[src/rtl/card_dealer.sv]
// Deals one card per request from an external synchronous deck RAM (2-cycle read latency)
// and decodes it into rank/suit/blackjack points. Optional cut card: define CARD_DEALER_CUTCARD_EN.
module card_dealer (
  input  logic       Clock,
  input  logic       resetn,
  input  logic       deal,
  input  logic       newDeck,
  input  logic       shuffleOn,
  input  logic [5:0] DataOut,
  output logic [5:0] Address,
  output logic       busy,
  output logic       cardValid,
  output logic [5:0] card,
  output logic [3:0] rank,
  output logic [1:0] suit,
  output logic [3:0] points,
  output logic [5:0] cardsLeft,
  output logic       deckEmpty,
  output logic       badCard,
  output logic       cutReached,
  output logic [1:0] dbg_state
);

  typedef enum logic [1:0] {IDLE = 2'd0, ADDR = 2'd1, WAIT = 2'd2, LATCH = 2'd3} state_t;

  state_t     state;
  logic [5:0] ptr;
  logic       new_pend;
  logic [5:0] ptr_inc;
  logic       rewind;
  logic       abort;
  logic       ptr_clear;
  logic       ptr_step;
  logic [5:0] rem;

  assign dbg_state = state;
  assign cardsLeft = 6'd52 - ptr;
  assign deckEmpty = (ptr == 6'd52);
  assign ptr_inc   = (ptr >= 6'd52) ? 6'd52 : ptr + 6'd1;

  // A newDeck seen mid-read is held until the read retires, then wins over the increment.
  assign rewind    = newDeck | new_pend;
  assign abort     = ((state == ADDR) || (state == WAIT)) && shuffleOn;
  assign ptr_clear = ((state == IDLE) && newDeck) || (((state == LATCH) || abort) && rewind);
  assign ptr_step  = (state == LATCH) && !rewind;

  always_ff @(posedge Clock or negedge resetn) begin
    if (!resetn) begin
      state     <= IDLE;
      ptr       <= 6'd0;
      new_pend  <= 1'b0;
      Address   <= 6'h3f;
      busy      <= 1'b0;
      cardValid <= 1'b0;
      card      <= 6'd0;
      badCard   <= 1'b0;
    end else begin
      cardValid <= 1'b0;
      if (ptr_clear) begin
        ptr     <= 6'd0;
        badCard <= 1'b0;
      end else if (ptr_step) begin
        ptr <= ptr_inc;
        if (DataOut > 6'd51) badCard <= 1'b1;
      end
      case (state)
        IDLE: begin
          if (deal && !shuffleOn && !deckEmpty) begin
            state   <= ADDR;
            busy    <= 1'b1;
            Address <= newDeck ? 6'd0 : ptr;
          end
        end
        ADDR, WAIT: begin
          if (shuffleOn) begin
            state    <= IDLE;
            busy     <= 1'b0;
            Address  <= 6'h3f;
            new_pend <= 1'b0;
          end else begin
            if (newDeck) new_pend <= 1'b1;
            if (state == ADDR) begin
              state <= WAIT;
            end else begin
              state   <= LATCH;
              Address <= 6'h3f;
            end
          end
        end
        LATCH: begin
          state     <= IDLE;
          busy      <= 1'b0;
          cardValid <= 1'b1;
          card      <= DataOut;
          new_pend  <= 1'b0;
        end
        default: state <= IDLE;
      endcase
    end
  end

  // Divider-free decode: peel off whole suits of 13, remainder gives the rank.
  always_comb begin
    rem    = card;
    suit   = 2'd0;
    rank   = 4'd0;
    points = 4'd0;
    if (card <= 6'd51) begin
      if (card >= 6'd39) begin
        suit = 2'd3;
        rem  = card - 6'd39;
      end else if (card >= 6'd26) begin
        suit = 2'd2;
        rem  = card - 6'd26;
      end else if (card >= 6'd13) begin
        suit = 2'd1;
        rem  = card - 6'd13;
      end
      rank   = rem[3:0] + 4'd1;
      points = (rank > 4'd10) ? 4'd10 : rank;
    end
  end

`ifdef CARD_DEALER_CUTCARD_EN
  // Fewer than 13 cards left means ptr has reached 40.
  always_ff @(posedge Clock or negedge resetn) begin
    if (!resetn) begin
      cutReached <= 1'b0;
    end else if (ptr_clear) begin
      cutReached <= 1'b0;
    end else if (ptr_step && (ptr_inc >= 6'd40)) begin
      cutReached <= 1'b1;
    end
  end
`else
  assign cutReached = 1'b0;
`endif

endmodule

[config.mk]
export PLATFORM = ihp-sg13g2
export DESIGN_NAME = card_dealer
export DESIGN_NICKNAME = d
export VERILOG_FILES = /design/src/rtl/card_dealer.sv
export SDC_FILE = /design/constraint.sdc
export NUM_CORES = 1
export LEC_CHECK = 0
export BUFFER_PORTS_ARGS = -buffer_cell sg13g2_buf_1
export CORE_MARGIN = 18
export CORE_UTILIZATION = 35
export DETAILED_ROUTE_END_ITERATION = 16
export GPL_TIMING_DRIVEN = 0
export PLACE_DENSITY = 0.64
export SLEW_MARGIN = 40
export SYNTH_ARGS = -nofsm -noshare
export SYNTH_HDL_FRONTEND = slang
export SYNTH_SLANG_ARGS = --single-unit
[constraint.sdc]
create_clock -name Clock -period 1.7 [get_ports Clock]
set_clock_uncertainty 0.2 [all_clocks]
set_input_delay 0 -clock Clock [delete_from_list [all_inputs] [get_ports Clock]]
set_output_delay 0 -clock Clock [all_outputs]
set_load 0.02 [all_outputs]
==> results.py, run 1 <==
metrics = {
    "sta": {
        "finalCritPeriodShare_pct": 93.1,
        "slew_viol_final": 0,
        "fanout_violations": 0,
        "worst_pin_slew_ps": 306,
        "final-setup-viol-count": 0,
        "relSlewSlack_pct": 87.8,
        "hold_violations": 0,
        "fin_setup_tns_ps": 0,
        "rsz0062_at_grt": "false",
        "fmax_mhz": 632,
        "fin_crit_ps": 1580,
    },
    "detailed_routing": {
        "metal4WireLength_um": 299,
        "metal3_length_um": 3760,
        "via_per_inst": 6.01,
        "vias": 2062,
        "metal2_length_um": 4040,
        "wl_um": 8100,
        "ant_nets": 0,
        "drtIter0Drc": 126,
        "firstDrtPassIters": 4,
        "wl_per_cell_um": 23.6,
        "drc": 0,
    },
    "worst_setup_path": {
        "required_ps": 1500,
        "path_class": "flip-flop to output port",
        "crit_chain": "buf_1 > buf_2 > buf_1 > buf_2 > o21ai_1 > a21o_1 > a22oi_1 > buf_2",
        "critPathBufInv": 5,
        "cpPeakStageDelay_ps": 230,
        "crit_top_cell": "buf_2",
        "cp_top_family": "buffers and inverters",
        "cpMaxStageDelayCell": "dfrbpq_1",
        "path_max_fanout": 8,
        "endpoint_kind": "output port",
        "cp.arrival_ps": 1380,
        "startpoint_type": "flip-flop",
    },
    "synth": {
        "synth_seq_cells": 24,
        "avgSynthCellArea_sq_um": 12.9,
        "yosysSeqAreaShare_pct": 34.8,
        "syn_inst": 261,
        "netlist_area_sq_mm": 0.00338,
        "ys_types": 29,
        "ys_warn_count": 1,
        "synth_nets": 272,
    },
    "pwr": {
        "switchingPower_mw": 1.04,
        "power.density_mw_per_mm2": 628,
        "seq_power_share_pct": 35.6,
        "power_frac_comb_pct": 55.6,
        "irDropWorstVdd_mv": 4.14,
        "clockPowerShare_pct": 8.7,
        "intPower_mw": 1.56,
        "power_mw": 2.59,
        "swShare_pct": 40.0,
        "leakage_nw": 339,
    },
    "floorplanning": {
        "initial_utilization_pct": 36.5,
        "die_h_um": 134,
        "die_area_sq_mm": 0.0180,
        "ioPinCount": 46,
        "coreArea_sq_mm": 0.00925,
        "rows": 25,
        "tapCellCount": 0,
        "die_w_um": 134,
    },
    "finish": {
        "final_common_cell": "buf_1",
        "antennaDiodeCount": 0,
        "drive_gt1_share_pct": 9.33,
        "fin_nets": 356,
        "area_growth_pct": 22.4,
        "layout_common_cells": "buf_1 (67), o21ai_1 (34), dfrbpq_1 (24), a21oi_1 (24), inv_1 (22)",
    },
    "clocking": {
        "clock_latency_ps": 190,
        "htreeDepth": 2,
        "clkSinkCount": 24,
        "numCtsBuffers": 5,
        "cts_tree": "built",
        "cts_root_buf": "buf_4",
        "clock_path_buffers": 2,
        "clkTransAtPathRegs_ps": 50,
    },
    "place": {
        "placement.io_buffers": 43,
        "place_congestion": 0.506,
        "dp_hpwl_um": 6290,
    },
    "status": {
        "status": "completed",
    },
    "run": {
        "cap_violations": 0,
    },
    "grt": {
        "antenna_found_initial": 0,
        "groute.usage.overall_pct": 6.28,
        "gr-total-overflow": 0,
        "grt_max_degree": 9,
        "grt_pass1_vias": 2109,
        "grt_pass1_wl_um": 13000,
    },
    "worst_hold_path": {
        "hp-class": "input pin to async pin",
    },
}
-- synthesized netlist by cell type --
| master | instances | share of area, % |
|---|---|---|
| a21o_1 | 7 | 2.6 |
| a21oi_1 | 24 | 6.4 |
| a221oi_1 | 3 | 1.3 |
| a22oi_1 | 14 | 4.5 |
| and2_1 | 2 | 0.54 |
| and4_1 | 1 | 0.43 |
| and4_2 | 1 | 0.48 |
| buf_1 | 14 | 3.0 |
| buf_2 | 7 | 1.9 |
| buf_8 | 1 | 0.70 |
| dfrbpq_1 | 24 | 35 |
| inv_1 | 22 | 3.5 |
| mux2_1 | 9 | 4.8 |
| nand2_1 | 19 | 4.1 |
| nand2_2 | 1 | 0.32 |
| nand2b_1 | 9 | 2.4 |
| nand3_1 | 12 | 3.2 |
| nand4_1 | 3 | 0.97 |
| nor2_1 | 20 | 4.3 |
| nor2_2 | 1 | 0.32 |
| nor2b_1 | 15 | 4.0 |
| nor3_1 | 5 | 1.3 |
| nor4_1 | 2 | 0.64 |
| nor4_2 | 1 | 0.64 |
| o21ai_1 | 34 | 9.1 |
| or2_1 | 4 | 1.1 |
| tielo | 1 | 0.21 |
| xnor2_1 | 4 | 1.7 |
| xor2_1 | 1 | 0.43 |
-- state kept, by name, indices dropped and copies added, names as in the netlist --
| signal | cells |
|---|---|
| badCard | 1 |
| new_pend | 1 |
| Address | 6 |
| dbg_state | 2 |
| cardValid | 1 |
| busy | 1 |
| ptr | 6 |
| card | 6 |
-- path summary, 6_finish.rpt --
| path | cells after the start | from | slack [ps] | to |
|---|---|---|---|---|
| max in group asynchronous | 3 | resetn | 1110 | cardValid$_DFF_PN0_ |
| hold reg to reg | 2 | Address[4]$_DFFE_PN1P_ | 100 | Address[4]$_DFFE_PN1P_ |
| hold / removal | 3 | resetn | 30 | ptr[3]$_DFFE_PN0P_ |
| min in group Clock | 2 | Address[4]$_DFFE_PN1P_ | 100 | Address[4]$_DFFE_PN1P_ |
| setup reg to reg | 7 | dbg_state[0]$_DFFE_PN0P_ | 210 | ptr[0]$_DFFE_PN0P_ |
| setup / recovery | 8 | card[3]$_DFFE_PN0P_ | 120 | rank[0] |
-- through the flow --
stage	std cells	area [sq um]	hold slack [ps]	setup WS (ps)	util, %
floorplan	261	3380	-147	419	-
global placement	304	3690	-21.7	298	39.9
detailed placement	329	3870	-3.39	42.9	41.8
CTS	343	4100	40.7	5.67	44.4
global route	343	4130	60.7	5.51	44.7
finish	343	4130	31.2	117	44.7
-- metal layers --
metal	vias up	GRT usage [%]	part of all wire, %
Metal3	75	10.3	46
Metal4	0	0	3.7
Metal2	908	15.4	50
Metal5	-	0	0
Metal1	1079	-	-
-- final cells by class --
type	count	area, sq um
timing repair buffer	77	680
clock buffer	5	72.6
sequential	24	1180
multi-input combinational	192	1890
inverter	22	120
fill	584	5120
buffer	22	192
tie	1	7.26
-- repair_timing --
action,in CTS,in global routing
hold endpoints to repair,14,0
setup buffers,0,0
resized for setup,6,12
hold buffers,9,0
gates cloned,0,0
endpoints found under the setup margin,6,7
-- power by group through the flow --
stage	registers, mW	logic [mW]	clock network, mW
after detailed placement	0.933	1.36	0
after global placement	0.933	1.29	0
after CTS	0.923	1.40	0.233
after global routing	0.932	1.58	0.255
after floorplan	0.961	0.893	0
final	0.924	1.44	0.226
-- worst register-to-register path: stages (launching register included) --
cell      delay, ps
dfrbpq_1        200
buf_1           150
nand2_2          90
buf_1           190
nor2b_1         240
nand2_1         110
mux2_1          140
nor2_1           50
-- cells by family (layout without fill, tap and decap cells) --
family | count (synthesis) | count (layout) | share of synthesized area [%]
buffers and inverters | 44 | 126 | 9.14
muxes | 9 | 9 | 4.84
DFF | 24 | 24 | 34.8
other | 1 | 1 | 0.215
AOI/OAI and AO/OA | 82 | 82 | 24.0
and+or+nand+nor | 96 | 96 | 24.8
xor gates and xnor gates | 5 | 5 | 2.15
Note: power is estimated with default switching activity, not from simulation.
==> run 2, diff against run 1 <==
- PLACE_DENSITY: 0.64 -> unset
- TNS_END_PERCENT: unset -> 1
- clock period: 1.7 -> 2 ns (I/O delays scaled with it)
==> run 2 against run 1 <==
Compared with the run above:
- critical path depth shrank 1
- register-to-register slack worse by 40 ps
- critical path type is now flip-flop to flip-flop
- critical endpoint is now badCard$_DFFE_PN0P_
- setup slack better by 54 ps
==> results.py, run 2 (synthesized netlist as in run 1, its figures left out) <==
metrics = {
    "sta": {
        "fanout_violations": 0,
        "worst_pin_slew_ps": 305,
        "hold_ws_ps": 33.0,
        "fin_crit_ps": 1830,
        "final-setup-viol-count": 0,
        "finalCritPeriodShare_pct": 91.5,
        "fin_setup_tns_ps": 0,
        "rsz0062_at_grt": "false",
        "fmax_mhz": 547,
        "hold_violations": 0,
        "relSlewSlack_pct": 87.8,
        "slew_viol_final": 0,
        "setup_slack_ps": 170,
    },
    "clocking": {
        "numCtsBuffers": 5,
        "clkTransAtPathRegs_ps": 40,
        "clkSinkCount": 24,
        "clock_path_buffers": 2,
        "cts_root_buf": "buf_4",
        "cts_tree": "built",
        "htreeDepth": 2,
        "clock_latency_ps": 200,
    },
    "place": {
        "place_congestion": 0.503,
        "pre_cts_slack_ps": 355,
        "place_area_sq_mm": 0.00387,
        "dp_hpwl_um": 6470,
        "placement.io_buffers": 43,
    },
    "worst_setup_path": {
        "r2r_cells": 7,
        "crit_chain": "buf_1 > nand2_2 > buf_1 > nor2b_1 > nand4_1 > dlygate4sd3_1 > a21oi_1",
        "endpoint_kind": "flip-flop",
        "path_max_fanout": 8,
        "cpPeakStageDelay_ps": 410,
        "required_ps": 1870,
        "crit_cells": 7,
        "cpMaxStageDelayCell": "dlygate4sd3_1",
        "cp_top_family": "buffers and inverters",
        "path_class": "flip-flop to flip-flop",
        "cp.arrival_ps": 1700,
        "critPathBufInv": 3,
        "crit_top_cell": "buf_1",
        "startpoint_type": "flip-flop",
    },
    "grt": {
        "antenna_found_initial": 0,
        "grt_pass1_vias": 2231,
        "gr-total-overflow": 0,
        "groute.usage.overall_pct": 6.36,
        "grt_max_degree": 9,
        "grt_pass1_wl_um": 13200,
    },
    "floorplanning": {
        "die_area_sq_mm": 0.0180,
        "ioPinCount": 46,
        "coreArea_sq_mm": 0.00925,
        "initial_utilization_pct": 36.5,
        "die_w_um": 134,
        "die_h_um": 134,
        "tapCellCount": 0,
        "rows": 25,
    },
    "finish": {
        "top_regs": "Address x6, card x6, ptr x6",
        "area.sequential_sq_mm": 0.00118,
        "antennaDiodeCount": 0,
        "post-route-cell-area_sq_mm": 0.00411,
        "fin_util_pct": 44.4,
        "area_growth_pct": 21.7,
        "layout_common_cells": "buf_1 (81), o21ai_1 (34), dfrbpq_1 (24), a21oi_1 (24), inv_1 (22)",
        "nFillCells": 629,
        "fin_nets": 357,
        "multi_input_area_sq_mm": 0.00189,
        "final_common_cell": "buf_1",
        "drive_gt1_share_pct": 5.23,
    },
    "pwr": {
        "leakage_nw": 329,
        "power.density_mw_per_mm2": 525,
        "irDropWorstVdd_mv": 3.34,
    },
    "detailed_routing": {
        "firstDrtPassIters": 4,
        "vias": 2125,
        "ant_nets": 0,
        "wl_um": 8110,
        "wl_per_cell_um": 23.6,
        "drc": 0,
        "via_per_inst": 6.18,
        "drtIter0Drc": 274,
    },
    "status": {
        "status": "completed",
    },
    "worst_hold_path": {
        "hp-class": "input pin to async pin",
    },
    "run": {
        "cap_violations": 0,
    },
}
-- run 2: changes by cell type in the layout (fill, tap and decap cells not counted) --
cell           delta
buf_1            +14
buf_2            -11
buf_4             -3
dlygate4sd3_1     +1
-- run 2: area by class of cell --
type                       instances  share of cell area (%)
buffer                            22                    4.59
clock buffer                       5                    1.77
inverter                          22                    2.92
multi-input combinational        192                    45.9
sequential                        24                    28.6
tie                                1                   0.177
timing repair buffer              78                    16.0
-- run 2: through the flow --
step                power, mW  std cells
CTS                      2.16        344
global route             2.31        344
finish                   2.16        344
global placement         1.89        304
floorplan                1.58        261
detailed placement       1.96        329
-- run 2: worst register-to-register path: stages, from the launching register on --
cell and delay, ps:
dfrbpq_1 190, buf_1 150, nand2_2 90, buf_1 190
nor2b_1 250, nand4_1 150, dlygate4sd3_1 410, a21oi_1 70
-- run 2: routing by layer --
metal	GRT usage, %	share of wire [%]	wire length, um	vias up
Metal1	-	-	-	1081
Metal2	15.0	48	3900	967
Metal3	10.5	47	3810	77
Metal4	0.499	5.0	404	0
Metal5	0	0	0	-
-- run 2: path summary, 6_finish.rpt --
check | to | start | slack (ps)
worst max-delay path | badCard$_DFFE_PN0P_ | dbg_state[0]$_DFFE_PN0P_ | 170
worst min-delay path | ptr[4]$_DFFE_PN0P_ | resetn | 30
worst max register to register | badCard$_DFFE_PN0P_ | dbg_state[0]$_DFFE_PN0P_ | 170
worst min register to register | badCard$_DFFE_PN0P_ | badCard$_DFFE_PN0P_ | 100
max in group asynchronous | busy$_DFFE_PN0P_ | resetn | 1410
min in group Clock | badCard$_DFFE_PN0P_ | badCard$_DFFE_PN0P_ | 100
-- run 2: timing repair --
| item | in CTS | in global routing |
|---|---|---|
| setup buffers | 0 | 0 |
| gates resized for setup | 0 | 1 |
| hold buffers | 10 | 0 |
| endpoints found under the setup margin | 0 | 1 |
| endpoints found under the hold margin | 13 | 0 |
-- run 2: power by group --
group / internal, mW / total, mW / switching [mW]
clock: 0.0921 / 0.192 / 0.0997
combinational: 0.441 / 1.18 / 0.740
sequential: 0.754 / 0.785 / 0.0316
==> run 3, diff against run 2 <==
--- a/config.mk
+++ b/config.mk
@@ -7,2 +7,3 @@
 export LEC_CHECK = 0
+export ABC_AREA = 0
 export BUFFER_PORTS_ARGS = -buffer_cell sg13g2_buf_1
@@ -12,2 +13,3 @@
 export GPL_TIMING_DRIVEN = 0
+export HOLD_SLACK_MARGIN = 0.12
 export SLEW_MARGIN = 40
==> constraint.sdc (replaced) <==
create_clock -name Clock -period 2 [get_ports Clock]
set_clock_uncertainty 0.2 [all_clocks]
set_input_delay 0.1 -clock Clock [delete_from_list [all_inputs] [get_ports Clock]]
set_output_delay 0.1 -clock Clock [all_outputs]
set_load 0.02 [all_outputs]
==> run 3 against run 2 <==
Compared with the run above:
- worst hold slack gained 80 ps
- sequential power is essentially flat
- clock-buffer cell count is the same
- clock power is essentially flat
- die area is the same
- combinational power is essentially flat
- core utilization grew 1.1 points
- setup slack lost 21 ps
- critical path type is now flip-flop to output port
- highest routed layer unchanged
==> results.py, run 3 (synthesized netlist as in run 1, its figures left out) <==
metrics = {
    "detailed_routing": {
        "wl_um": 8190,
        "metal4WireLength_um": 374,
        "firstDrtPassIters": 4,
        "via_per_inst": 6.09,
        "drc": 0,
        "drtIter0Drc": 254,
        "wl_per_cell_um": 23.4,
        "ant_nets": 0,
        "metal2_length_um": 3940,
        "vias": 2133,
        "metal3_length_um": 3870,
    },
    "clocking": {
        "clkSinkCount": 24,
        "cts_tree": "built",
        "clock_latency_ps": 200,
        "cts_setup_buffers": 0,
        "clock_path_buffers": 2,
        "clkTransAtPathRegs_ps": 40,
        "numCtsBuffers": 5,
        "htreeDepth": 2,
        "cts_root_buf": "buf_4",
    },
    "sta": {
        "hold_violations": 0,
        "slew_viol_final": 0,
        "relSlewSlack_pct": 88.0,
        "finalCritPeriodShare_pct": 92.6,
        "fmax_mhz": 540,
        "worst_pin_slew_ps": 302,
        "rsz0062_at_grt": "false",
        "final-setup-viol-count": 0,
        "fin_setup_tns_ps": 0,
        "fin_crit_ps": 1850,
        "fanout_violations": 0,
    },
    "finish": {
        "area.sequential_sq_mm": 0.00118,
        "top_regs": "Address x6, card x6, ptr x6",
        "drive_gt1_share_pct": 5.43,
        "fin_nets": 363,
        "final_common_cell": "buf_1",
        "multi_input_area_sq_mm": 0.00189,
        "nFillCells": 626,
        "layout_common_cells": "buf_1 (80), o21ai_1 (34), dfrbpq_1 (24), a21oi_1 (24), inv_1 (22)",
        "area_growth_pct": 24.6,
        "post-route-cell-area_sq_mm": 0.00421,
        "antennaDiodeCount": 0,
    },
    "pwr": {
        "power.density_mw_per_mm2": 519,
        "irDropWorstVdd_mv": 3.35,
        "leakage_nw": 324,
    },
    "worst_setup_path": {
        "required_ps": 1700,
        "cp.arrival_ps": 1550,
        "endpoint_kind": "output port",
        "path_max_fanout": 8,
        "path_class": "flip-flop to output port",
        "startpoint_type": "flip-flop",
    },
    "floorplanning": {
        "initial_utilization_pct": 36.5,
        "rows": 25,
        "tapCellCount": 0,
        "die_w_um": 134,
        "die_area_sq_mm": 0.0180,
        "coreArea_sq_mm": 0.00925,
        "die_h_um": 134,
        "ioPinCount": 46,
    },
    "grt": {
        "groute.usage.overall_pct": 6.39,
        "grt_pass1_wl_um": 13200,
        "antenna_found_initial": 0,
        "gr-total-overflow": 0,
        "grt_pass1_vias": 2240,
        "grt_max_degree": 9,
    },
    "run": {
        "cap_violations": 0,
    },
    "status": {
        "status": "completed",
    },
    "place": {
        "place_area_sq_mm": 0.00387,
        "placement.io_buffers": 43,
        "place_congestion": 0.503,
        "dp_hpwl_um": 6470,
    },
    "worst_hold_path": {
        "hp-class": "flip-flop to flip-flop",
    },
}
## run 3: timing repair
item                       4_1_cts  5_1_grt
hold buffers                    16        0
hold endpoints to repair        17        0
setup endpoints to repair        0        4
gates resized for setup          0        2
## run 3: power breakdown
part	total [mW]	internal [mW]	switching (mW)
Sequential	0.785	0.754	0.0315
Clock	0.192	0.0921	0.100
Combinational	1.21	0.464	0.742
Total	2.18	1.31	0.874
## run 3: routing by layer
metal	GRT usage, %	up-vias	share of wire (%)
Metal5	0	-	0
Metal4	0.499	0	4.6
Metal3	10.6	69	47
Metal2	15.1	973	48
Metal1	-	1091	-
## run 3: final timing paths
check | cells past startpoint | startpoint | to | slack [ps]
setup / recovery | 9 | card[5]$_DFFE_PN0P_ | points[1] | 150
hold reg to reg | 2 | Address[2]$_DFFE_PN1P_ | Address[2]$_DFFE_PN1P_ | 110
hold / removal | 2 | Address[2]$_DFFE_PN1P_ | Address[2]$_DFFE_PN1P_ | 110
max in group asynchronous | 3 | resetn | busy$_DFFE_PN0P_ | 1300
setup reg to reg | 7 | dbg_state[0]$_DFFE_PN0P_ | badCard$_DFFE_PN0P_ | 180
min in group asynchronous | 3 | resetn | ptr[4]$_DFFE_PN0P_ | 150
## run 3: metrics by stage
stage / instances / hold WS [ps] / setup slack (ps) / util [%] / total power, mW
final: 350 / 113 / 149 / 45.5 / 2.18
after detailed placement: 329 / 85.4 / 255 / 41.8 / 1.96
after global placement: 304 / 79.3 / 566 / 39.9 / 1.89
after floorplan: 261 / -47.3 / 619 / - / 1.58
after global routing: 350 / 138 / 17.4 / 45.5 / 2.34
after CTS: 350 / 127 / 33.8 / 45.4 / 2.18
## run 3: critical path: stages, from the launching register on
cell and delay (ps):
dfrbpq_1 190, buf_2 80, buf_1 150, buf_2 130, buf_2 130, buf_1 150
buf_2 170, nor4_1 70, nor4_1 150, buf_1 150
## run 3: cell type report
type | instances | share of cell area [%]
inverters | 22 | 2.85
clock buffers | 5 | 1.72
plain buffers | 22 | 4.48
tie cells | 1 | 0.172
repair buffers | 84 | 18.0
multi-input cells | 192 | 44.8
flip-flops and latches | 24 | 27.9
